File: src/rtl/rlbp_code_capture.sv
// Samples the synchronised comparator decision on sequencer strobes, packs NBITS
// decisions LSB-first into an LBP code word and queues completed codes in a small FIFO.
//
// state  | meaning
// IDLE   | waiting for start_i; strobes ignored
// ACQ    | collecting decisions, one per sample_i
// PUSH   | one cycle: completed code written into the FIFO
module rlbp_code_capture #(
    parameter int NBITS       = 12,
    parameter int DEPTH       = 4,
    parameter int SYNC_STAGES = 2,
    parameter int IRQ_LEVEL   = 1
) (
    input  logic                     wb_clk_i,
    input  logic                     wb_rst_ni,
    input  logic                     cmp_i,
    input  logic                     start_i,
    input  logic                     sample_i,
    input  logic                     clr_i,
    input  logic                     rd_en_i,
    output logic [NBITS-1:0]         code_o,
    output logic                     empty_o,
    output logic                     full_o,
    output logic [$clog2(DEPTH):0]   level_o,
    output logic                     ovf_o,
    output logic                     busy_o,
    output logic                     irq_o
);

    localparam int AW = $clog2(DEPTH);
    localparam int CW = $clog2(NBITS);

    localparam logic [1:0] S_IDLE = 2'd0;
    localparam logic [1:0] S_ACQ  = 2'd1;
    localparam logic [1:0] S_PUSH = 2'd2;

    logic [SYNC_STAGES-1:0] sync_q;
    logic                   cmp_s;
    logic [1:0]             state;
    logic [CW-1:0]          cnt;
    logic [NBITS-1:0]       shift_q;
    logic [NBITS-1:0]       mem [DEPTH];
    logic [AW:0]            wptr;
    logic [AW:0]            rptr;
    logic [NBITS-1:0]       last_q;
    logic                   push;
    logic                   do_pop;
    logic                   do_push;

    always_ff @(posedge wb_clk_i or negedge wb_rst_ni) begin
        if (!wb_rst_ni) begin
            sync_q <= '0;
        end else begin
            sync_q <= {sync_q[SYNC_STAGES-2:0], cmp_i};
        end
    end

    assign cmp_s = sync_q[SYNC_STAGES-1];

    always_ff @(posedge wb_clk_i or negedge wb_rst_ni) begin
        if (!wb_rst_ni) begin
            state   <= S_IDLE;
            cnt     <= '0;
            shift_q <= '0;
        end else if (clr_i) begin
            state <= S_IDLE;
            cnt   <= '0;
        end else begin
            case (state)
                S_IDLE: begin
                    if (start_i) begin
                        state   <= S_ACQ;
                        cnt     <= '0;
                        shift_q <= '0;
                    end
                end
                S_ACQ: begin
                    // a start in the same cycle as a strobe wins; the strobe is lost
                    if (start_i) begin
                        cnt     <= '0;
                        shift_q <= '0;
                    end else if (sample_i) begin
                        shift_q <= shift_q | (NBITS'(cmp_s) << cnt);
                        cnt     <= cnt + 1'b1;
                        if (cnt == CW'(NBITS - 1)) begin
                            state <= S_PUSH;
                        end
                    end
                end
                S_PUSH: begin
                    state <= S_IDLE;
                end
                default: begin
                    state <= S_IDLE;
                end
            endcase
        end
    end

    assign push    = (state == S_PUSH);
    assign busy_o  = (state != S_IDLE);
    assign level_o = wptr - rptr;
    assign empty_o = (level_o == '0);
    assign full_o  = (level_o == (AW+1)'(DEPTH));
    assign do_pop  = rd_en_i && !empty_o && !clr_i;
    // a full FIFO still accepts the push when the head leaves in the same cycle
    assign do_push = push && (!full_o || do_pop) && !clr_i;

    always_ff @(posedge wb_clk_i) begin
        if (do_push) begin
            mem[wptr[AW-1:0]] <= shift_q;
        end
    end

    always_ff @(posedge wb_clk_i or negedge wb_rst_ni) begin
        if (!wb_rst_ni) begin
            wptr   <= '0;
            rptr   <= '0;
            ovf_o  <= 1'b0;
            last_q <= '0;
            irq_o  <= 1'b0;
        end else begin
            irq_o <= (level_o >= (AW+1)'(IRQ_LEVEL));
            if (clr_i) begin
                wptr  <= '0;
                rptr  <= '0;
                ovf_o <= 1'b0;
            end else begin
                if (do_push) begin
                    wptr <= wptr + 1'b1;
                end
                if (do_pop) begin
                    rptr   <= rptr + 1'b1;
                    last_q <= mem[rptr[AW-1:0]];
                end
                if (push && full_o && !do_pop) begin
                    ovf_o <= 1'b1;
                end
            end
        end
    end

    // when empty, hold the most recently read word rather than a stale slot
    assign code_o = empty_o ? last_q : mem[rptr[AW-1:0]];

endmodule
File: config.mk
export PLATFORM = asap7
export DESIGN_NAME = rlbp_code_capture
export DESIGN_NICKNAME = d
export VERILOG_FILES = /design/src/rtl/rlbp_code_capture.sv
export SDC_FILE = /design/constraint.sdc
export NUM_CORES = 1
export LEC_CHECK = 0
export BUFFER_PORTS_ARGS = -buffer_cell BUFx2_ASAP7_75t_R
export CAP_MARGIN = 20
export CORE_UTILIZATION = 40
export CORNER = BC
export CTS_CLUSTER_SIZE = 25
export DETAILED_ROUTE_END_ITERATION = 10
export PLACE_DENSITY = 0.58
export SLEW_MARGIN = 20
export SYNTH_ARGS = -nofsm -noshare
export SYNTH_HDL_FRONTEND = slang
export SYNTH_SLANG_ARGS = --single-unit
File: constraint.sdc
# times in ps, capacitances in fF
create_clock -name wb_clk_i -period 670 [get_ports wb_clk_i]
set_clock_uncertainty 10 [all_clocks]
set_input_delay 67 -clock wb_clk_i [delete_from_list [all_inputs] [get_ports wb_clk_i]]
set_output_delay 67 -clock wb_clk_i [all_outputs]
set_load 2 [all_outputs]
==> impl_results.md, run 1 <==
* M3 usage at between 10% and 20%
* Die height at 14.69 µm
* Chip width at ~15 µm
* Most used DFF post-synth: DFFHQNx1
* Hpwl dp at roughly 840 µm
* CP arrival at between 400 and 500 ps
* Nets at around 510
* Resized Gates After CTS at 0
* Final worst setup slack at 192.3 ps
* Tmin final at roughly 480 ps
* CP max stage cell: INVx1
* Synthesized flop and latch total at 88
* DRC at 0
* FP Rows at 46
* DR iter-0 viols at 121
* Grt M2 use at 17.48%
* Vias/cell at roughly 6.8
* Clock latency on the worst-skew pair at 48 ps
* Final-report hold violation count at 0
* CP cell instances: BUFx3 > INVx1 > FAx1 > XNOR2x1 > XNOR2x2 > AND2x2 > NAND2x1 > OA21x2 > BUFx2
* Power, Total at around 470 µW
* Crit share post-route at between 70 and 80%
* Final Max Tran Viols at 0
* Synth Cell Area at 64.44 µm²
* LEAKAGE at 42.59 nW
* Status: complete, no violations
* Routed WL per cell at 1.936 µm
* Area delta synth->final at 8.529%
* Worst EP required at between 500 and 600 ps
* Setup_tns at 0 ps
* H-tree depth at 3
* CTS clk-pin slew, worst paths at about 18 ps
* Maximum VDD drop at around 1.6 mV
* Total Routing Usage GR at under 10%
* RSZ-0062 raised after global routing: false
* Global-route wire length before repair at between 1500 and 2000 µm
* Max Cap Viol at 0
* Post-synthesis sequential area ratio at a little under half
* ANT nets after route at 0
* IO Count at 27
* Routed via count at between 4000 and 5000
* Largest net degree at the start of global routing at a little over 40
* Initial Util at approximately two fifths
* Post-synthesis cell type count at 29
* Post-Syn Area per Cell at about 0.14 µm²
* Hold Path Class: input port to flop
* Share of synthesized registers carrying an async set or reset at a little under half
* Worst hold slack at 6.148 ps
* Cts hold-fix bufs at 0
* GR peak layer: M2
* Crit path max fanout at 40
* Maximum buffer depth of the clock tree at 2
* DR pass1 iterations at 3
* Crit end category: output port
* Setup bufs post-CTS at 0
* Port Buf Inserts at 26
* Vias in the first global route at approximately 3800
* Pre-CTS setup slack at between 200 and 250 ps
* TritonCTS Buffers at 9
* Warning count from the yosys run at 1
* Relative slew slack at approximately half
* GPL Wtd Cong at roughly 0.56
* Pwr/cell area at 6776 nW/µm²
* CTS tree: done
* Critical Path Start Type: flop
* Achievable Freq at 2093 MHz
* Die area at roughly 220 µm²
* Worst Tran Pin Value at about 160 ps
* Layout cell share with drive strength beyond 1 at a little under a third
* CP Class: flop to output port
* N_diodes at 0
* Drt total wl at approximately 1200 µm
* Num Clock Sinks at a little under 90
* Core footprint at ~160 µm²
* Grt ovf at 0
* M4 Usage GRT at under 10%
* Synth Instances at around 460
* Worst path max stage delay at around 66 ps
* Clock root cell: BUFx4
* Fillers at around 800
* Endpoints failing setup at 0
## registers in the layout, indices dropped and copies added, names as in the netlist
name and count:
sync_q 2, shift_q 12, cnt 4, last_q 12
mem 48, rptr 3, wptr 3, state 2
ovf_o 1, irq_o 1
## cell usage in the layout (no fill, tap or decap), types with 3 or more instances in the layout
cell type and n:
AOI21x1 62, OA21x2 50, DFFHQNx1 48, NAND2x1 45
DFFASRHQNx1 40, TIEHIx1 40, INVx1 33, AND2x2 30
AO21x1 28, BUFx2 27, OR2x2 16, OAI21x1 15
OA211x2 14, BUFx4 10, OR5x1 9, OR3x1 6
OR4x1 6, AND3x1 5, NOR2x1 3, BUFx12 3
## metal layers
| metal | share of wire, % | routed length (µm) |
|---|---|---|
| M2 | 46 | 528 |
| M3 | 46 | 535 |
| M5 | 1.9 | 22 |
| M7 | 0 | 0 |
| M4 | 6.2 | 72 |
| M6 | 0 | 0 |
## kinds of logic after synthesis
family	Yosys count	share of synthesized area [%]
simple gates	125	17.85
xor+xnor	5	1.290
fa+ha+maj	1	0.3167
other cells	1	0.06787
flops	88	45.25
compound gates	170	28.37
buf+inv	66	6.855
## cell type report
cell class	instances	area (µm²)	share of cell area (%)
Clock buffer	15	1.910	2.731
Tap cell	92	2.683	3.836
Timing Repair Buffer	27	1.983	2.835
Tie cell	40	1.750	2.502
Inverter	34	1.560	2.231
Multi-Input combinational cell	301	30.82	44.07
Clock inverter	1	0.07290	0.1042
Sequential cell	88	29.16	41.69
## power by group
part	internal (mW)	switching (mW)	leakage [nW]
Combinational	0.0665	0.0613	30.6
Sequential	0.194	0.0148	10.3
Clock	0.0719	0.0653	1.63
Total	0.332	0.141	42.6
## synthesized netlist by cell type (14+ instances only)
cell	instances	area share (%)
OAI21x1	15	2.7
DFFASRHQNx1	40	24
AND2x2	30	4.1
AOI21x1	62	11
BUFx2	24	2.7
OA211x2	14	2.5
OA21x2	50	7.9
OR2x2	16	2.2
INVx1	33	2.2
DFFHQNx1	48	22
AO21x1	28	3.8
NAND2x1	45	6.1
## worst max-delay path, delay by kind of cell (launching register included)
family	cells	cell delay, ps
compound gates	1	18
fa+ha+maj	1	44
simple gates	2	62
flops	1	40
xor+xnor	2	57
buf+inv	3	119
## worst paths after layout
kind                                   to  slack [ps]  cells after the start       from
worst max register to register  mem[3][2]         232                      9    rptr[1]
worst min register to register  sync_q[1]          19                      1  sync_q[0]
worst max-delay path            code_o[7]         192                      9    rptr[1]
worst min-delay path            sync_q[0]           6                      1      cmp_i
min in group asynchronous       last_q[4]          29                      1  wb_rst_ni
max in group asynchronous          cnt[0]         590                      1  wb_rst_ni
## through the flow
| stage | area, µm² | instances | utilization, % |
|---|---|---|---|
| final | 69.94 | 598 | 44.57 |
| after global placement | 67.96 | 582 | 43.30 |
| after global routing | 69.94 | 598 | 44.57 |
| after floorplan | 66.15 | 495 | - |
| after CTS | 69.94 | 598 | 44.57 |
| after detailed placement | 67.96 | 582 | 43.30 |
Note: power is estimated with default switching activity, not from simulation.
==> run 2, diff against run 1 <==
--- a/config.mk
+++ b/config.mk
@@ -5,6 +5,7 @@
 export SDC_FILE = /design/constraint.sdc
 export NUM_CORES = 1
 export LEC_CHECK = 0
+export ABC_AREA = 1
 export BUFFER_PORTS_ARGS = -buffer_cell BUFx2_ASAP7_75t_R
 export CAP_MARGIN = 20
 export CORE_UTILIZATION = 40
==> constraint.sdc (replaced) <==
# times in ps, capacitances in fF
create_clock -name wb_clk_i -period 501 [get_ports wb_clk_i]
set_clock_uncertainty 10 [all_clocks]
set_input_delay 50.1 -clock wb_clk_i [delete_from_list [all_inputs] [get_ports wb_clk_i]]
set_output_delay 50.1 -clock wb_clk_i [all_outputs]
set_load 2 [all_outputs]
==> run 2 against run 1 <==
  * Total power grew 35%
  * Clock-buffer cell count unchanged
  * Worst setup slack lost 78 ps
  * Routed wire length is 1.2% higher
  * Design area rose by 11%
  * Combinational power rose by 62%
  * Register-to-register slack worse by 120 ps
  * Via count up 5.9%
  * Synthesized area increased by 11%
  * Sequential share of layout area fell by 4.2 points
  * Core utilization shrank 0.44 points
  * Clock power is 29% higher
  * Critical endpoint is now code_o[9]
  * Largest cell class unchanged
==> impl_results.md, run 2 <==
* CP cell instances: INVx1 > NOR2x1 > FAx1 > XOR2x2 > XOR2x2 > NAND2x2 > NOR2x1 > AO21x1 > BUFx2
* Layout cell share with drive strength beyond 1 at 13.23%
* Worst r2r path cells at 10
* CP Class: flop to output port
* Tmin final at slightly below 400 ps
* Most frequent cells after synthesis: INVx1, OAI21x1, NOR2x1
* Most frequent cells in the layout: INVx1, OAI21x1, NOR2x1, AO21x1, NAND2x1
* Pwr/cell area at a little over 8000 nW/µm²
* Power, Total at about 640 µW
* Post-synthesis sequential area ratio at between 40% and 50%
* Setup slack, reg-to-reg at around 110 ps
* DR pass1 iterations at 3
* ANT nets after route at 0
* Die height at 15.36 µm
* Die area at 236.1 µm²
* Port Buf Inserts at 26
* Endpoints failing setup at 0
* Status: complete, no violations
* Vias/cell at slightly above 6
* Clock latency on the worst-skew pair at a little under 50 ps
* Switching Share at a little under two fifths
* Final worst setup slack at ~110 ps
* Ranking of synthesized cells by area: DFFASRHQNx1, DFFHQNx1, OAI21x1
* LEAKAGE at ~42 nW
* Grt ovf at 0
* Post-Syn Area per Cell at 0.1325 µm²
* Synth Instances at 539
* Yosys top cell area share at 21.22%
* Worst Tran Pin Value at 142.0 ps
* Routed via count at about 4300
* Final Max Tran Viols at 0
* Crit share post-route at 77.25%
* Crit end category: output port
* Chip width at around 15 µm
* Max Cap Viol at 0
* Worst Path Buf+Inv at 2
* Crit path max fanout at 27
* Setup bufs post-CTS at 0
* Initial Util at between 40 and 50%
* Post-Place Cells at 677
* Num Clock Sinks at 88
* FP Rows at 49
* Drt total wl at ~1200 µm
* DRC at 0
* Post-synthesis cell type count at 29
* Warning count from the yosys run at 1
* Largest net degree at the start of global routing at 41
* Delay-heaviest family, CP: simple AND/OR/NAND/NOR gates
* H-tree depth at 3
* Pre-CTS setup slack at between 100 and 150 ps
* Core footprint at ~180 µm²
* Global-route wire length before repair at 1984 µm
* Maximum buffer depth of the clock tree at 2
* GPL Wtd Cong at 0.5560
* Commonest non-fill, non-tap cell in the layout: INVx1
* Synth Cell Area at between 70 and 80 µm²
* IO Count at 27
* Critical Path Start Type: flop
* Worst R2R End: mem[3][10]
* Worst path max stage delay at 58 ps
* Switching pwr at roughly 240 µW
* Maximum VDD drop at ~2.4 mV
* Max reg flops at between 40 and 50
* Synthesized flop and latch total at ~90
* TritonCTS Buffers at 9
* Final-report hold violation count at 0
* Achievable Freq at 2584 MHz
* Relative slew slack at between 50% and 60%
* CP max stage cell: DFFASRHQNx1
* Hpwl dp at about 900 µm
* Non-Filler Instances at a little under 700
* Internal power at between 400 and 500 µW
* Worst reg2reg path startpoint: wptr[0]
* Setup_tns at 0 ps
* RSZ-0062 raised after global routing: false
* Nets at 600
* Area leader, netlist: DFFASRHQNx1
* Power share of the sequential group at 40.0%
* Top-count cell post-synth: INVx1
* N_diodes at 0
* Area delta synth->final at 9.000%
* CTS tree: done
* CTS clk-pin slew, worst paths at about 20 ps
* Share of synthesized registers carrying an async set or reset at 45.45%
* Clock root cell: BUFx4
* Hold Path Class: input port to async pin
* Most used DFF post-synth: DFFHQNx1
* Vias in the first global route at between 4000 and 5000
* Routed WL per cell at 1.686 µm
* DR iter-0 viols at 82
* Comb pwr share at between 30% and 40%
* Clock power frac at ~28%
* Worst EP required at 441 ps
* Total Routing Usage GR at between 6 and 7%
* CP arrival at 327 ps
## run 2: logic make-up (layout without fill, tap and decap cells)
group	Yosys count	count (layout)	synth area share, %
AND/OR/NAND/NOR	173	173	25.55
AO/OA/AOI/OAI	150	150	22.57
buffers and inverters	119	138	9.143
flip-flops	88	88	40.82
XOR/XNOR	7	7	1.571
adder cells (fa/ha/maj)	1	1	0.2857
other	1	40	0.06122
## run 2: power groups by stage
stage | clock network, mW | logic (mW) | registers (mW)
floorplan | 0 | 0.175 | 0.264
global placement | 0 | 0.208 | 0.264
detailed placement | 0 | 0.209 | 0.265
CTS | 0.181 | 0.210 | 0.257
global route | 0.188 | 0.219 | 0.257
finish | 0.177 | 0.207 | 0.256
## run 2: area by class of cell
cell class | count | area [µm²]
clock buffer | 15 | 1.823
clock inverter | 1 | 0.07290
fill | 903 | 98.59
inverter | 88 | 3.878
multi-input combinational | 331 | 35.71
sequential | 88 | 29.16
tap | 98 | 2.858
tie | 40 | 1.750
timing repair buffer | 34 | 2.624
## run 2: how the worst max path moves through the flow
stage / startpoint / to / slack [ps] / cells after the start
finish: wptr[0] / code_o[9] / 114 / 9
global route: wptr[0] / code_o[10] / 97 / 9
CTS: wptr[0] / code_o[8] / 115 / 9
detailed placement: wptr[0] / mem[3][4] / 119 / 10
global placement: wptr[0] / mem[3][2] / 124 / 10
floorplan: rptr[0] / mem[2][6] / 164 / 12
## run 2: through the flow
step | instance area, µm² | hold slack, ps | utilization, %
3_5_place_dp | 75.83 | 21.57 | 42.97
2_1_floorplan | 73.15 | 20.83 | -
5_1_grt | 77.87 | 9.284 | 44.13
3_3_place_gp | 75.83 | 21.51 | 42.97
6_report | 77.87 | 11.80 | 44.13
4_1_cts | 77.87 | 11.20 | 44.13
## run 2: per-layer routing
layer  wire length [µm]  track usage, %
M3                  569           13.04
M7                    0               0
M2                  509           15.32
M4                   80           2.556
M5                   12           1.027
M6                    0               0
## run 2: timing repair
item | in CTS | in global routing
endpoints found under the hold margin | 1 | 0
gates resized for setup | 0 | 0
hold buffers | 2 | 0
## run 2: worst reg2reg max path, stage by stage (launching register included)
cell         delay [ps]
DFFASRHQNx1          58
INVx1                27
NOR2x1               16
FAx1                 20
XOR2x2               31
XOR2x2               31
AOI211x1             10
BUFx3                30
NOR2x2               60
NAND2x1              59
OAI21x1              23
==> run 3, diff against run 2 <==
--- a/config.mk
+++ b/config.mk
@@ -5,7 +5,7 @@
 export SDC_FILE = /design/constraint.sdc
 export NUM_CORES = 1
 export LEC_CHECK = 0
-export ABC_AREA = 1
+export ABC_AREA = 0
 export BUFFER_PORTS_ARGS = -buffer_cell BUFx2_ASAP7_75t_R
 export CAP_MARGIN = 20
 export CORE_UTILIZATION = 40
==> constraint.sdc (replaced) <==
# times in ps, capacitances in fF
create_clock -name wb_clk_i -period 370 [get_ports wb_clk_i]
set_clock_uncertainty 10 [all_clocks]
set_input_delay 37 -clock wb_clk_i [delete_from_list [all_inputs] [get_ports wb_clk_i]]
set_output_delay 37 -clock wb_clk_i [all_outputs]
set_load 2 [all_outputs]
==> run 3 against run 2 <==
  * Flip-flop and latch count unchanged
  * Design area fell by 9.4%
  * Routed wire length is 1.2% higher
  * Critical path type unchanged
  * Critical endpoint unchanged
==> impl_results.md, run 3 (synthesis results as in run 1) <==
* Status: complete, no violations
* Max reg flops at 48
* Power, Total at just over 800 µW
* Area delta synth->final at 9.502%
* Hold Crit Depth at 3
* Crit end category: output port
* Worst R2R End: mem[3][8]
* LEAKAGE at around 43 nW
* Critical Path Start Type: flop
* Num Clock Sinks at 88
* Switching pwr at ~260 µW
* CTS clk-pin slew, worst paths at 19 ps
* ANT nets after route at 0
* RSZ-0062 raised after global routing: false
* Hold path start: sample_i
* IO Count at 27
* Internal power at approximately 560 µW
* Total Routing Usage GR at just under 7%
* Setup_tns at 0 ps
* Max Cap Viol at 0
* Largest net degree at the start of global routing at between 40 and 50
* Routed via count at 4150
* Worst r2r path cells at 9
* Setup slack, reg-to-reg at 57 ps
* Worst path max stage delay at a little over 60 ps
* CP arrival at around 300 ps
* Switching Share at a little under a third
* Maximum buffer depth of the clock tree at 2
* Final Max Tran Viols at 0
* Tmin final at about 340 ps
* Fillers at 816
* Power share of the sequential group at approximately 46%
* N_diodes at 0
* Final-report hold violation count at 0
* Vias in the first global route at 3697
* Initial Util at between 40% and 50%
* Hold Crit Endpoint: state[1]
* Worst reg2reg path startpoint: wptr[0]
* Core footprint at between 150 and 200 µm²
* Maximum VDD drop at 2.634 mV
* Hold Path Class: input port to flop
* CTS tree: done
* Drt total wl at 1186 µm
* Worst Tran Pin Value at about 140 ps
* Nets at 521
* Vias/cell at between 6 and 7
* DR iter-0 viols at 84
* Achievable Freq at around 2900 MHz
* Grt ovf at 0
* Hpwl dp at around 830 µm
* Die area at approximately 220 µm²
* Chip width at roughly 15 µm
* Endpoints failing setup at 0
* Port Buf Inserts at 26
* Global-route wire length before repair at about 1900 µm
* Worst EP required at about 320 ps
* GPL Wtd Cong at between 0.5 and 0.6
* DR pass1 iterations at 4
* Routed WL per cell at 1.944 µm
* CP Class: flop to output port
* Crit path max fanout at 26
* CP max stage cell: DFFASRHQNx1
* CP cell instances: AND2x2 > FAx1 > XNOR2x1 > XNOR2x2 > AND2x4 > NAND2x1 > OA21x2 > BUFx2
* Clock root cell: BUFx4
* Comb pwr share at 29.4%
* Pwr/cell area at roughly 12000 nW/µm²
* FP Rows at 46
* Relative slew slack at a little over half
* H-tree depth at 3
* Clock latency on the worst-skew pair at around 48 ps
* Commonest non-fill, non-tap cell in the layout: AOI21x1
* TritonCTS Buffers at 9
* Crit share post-route at 92.85%
* DRC at 0
* Die height at between 10 and 15 µm
* Clock power frac at 24.8%
* Most frequent cells in the layout: AOI21x1, OA21x2, DFFHQNx1, NAND2x1
* Layout cell share with drive strength beyond 1 at approximately 33%
[run 3: changes by cell type in the layout (fill, tap and decap cells not counted), sizes merged, moves of 22 or more]
cell | previous run | this run
OA21 | 7 | 50
OAI21 | 65 | 15
AOI21 | 9 | 62
AND2 | 8 | 30
AO21 | 53 | 28
INV | 89 | 34
NAND3 | 36 | 1
NOR2 | 59 | 5
[run 3: worst max path at each step]
stage,start,to,slack [ps],cells past startpoint
finish,wptr[0],code_o[9],26,8
detailed placement,wptr[0],code_o[4],59,8
CTS,wptr[0],code_o[9],5,8
floorplan,rptr[1],code_o[10],33,10
global route,wptr[0],code_o[4],18,8
global placement,wptr[0],code_o[9],60,8
[run 3: cell type report]
cell class                      count  area, µm²  share of cell area (%)
Tap cell                           92      2.683                   3.802
Clock buffer                       16      1.516                   2.149
Sequential cell                    88      29.16                   41.32
Inverter                           34      1.560                   2.211
Timing Repair Buffer               39      3.018                   4.277
Tie cell                           40      1.750                   2.479
Multi-Input combinational cell    301      30.88                   43.76
[run 3: power by group through the flow]
stage,combinational [mW],sequential [mW],clock [mW]
after floorplan,0.194,0.385,0
after global routing,0.252,0.376,0.219
final,0.241,0.375,0.204
after CTS,0.241,0.376,0.209
after global placement,0.239,0.387,0
after detailed placement,0.240,0.387,0
[run 3: metal layers]
| layer | track usage, % | wire length, µm | vias up |
|---|---|---|---|
| M7 | 0 | 0 | - |
| M6 | 0 | 0 | 0 |
| M5 | 1.939 | 22 | 0 |
| M4 | 1.824 | 68 | 22 |
| M3 | 12.75 | 552 | 140 |
| M2 | 17.65 | 543 | 2375 |
| M1 | - | - | 1613 |
[run 3: worst max-delay path: cells and delay by family, from the launching register on]
kind,cells,cell delay (ps)
xor+xnor,2,56
buf+inv,1,15
simple gates,3,67
fa+ha+maj,1,20
compound gates,1,17
flops,1,60
[run 3: repair_timing]
action                                 CTS  global route
setup buffers                            0             2
hold buffers                             4             1
endpoints found under the hold margin    3             1
gates resized for setup                  0             1
setup endpoints to repair                0            12
[run 3: metrics by stage]
stage          hold WS, ps  worst slack, ps  utilization (%)  cell area (µm²)  cells
2_1_floorplan        10.10            33.16                -            66.15    495
5_1_grt              3.859            18.14            44.96            70.57    610
4_1_cts              2.035            5.031            44.77            70.26    607
6_report             6.145            26.46            44.96            70.57    610
3_5_place_dp         22.87            59.44            43.62            68.45    587
3_3_place_gp         22.06            59.59            43.62            68.45    587
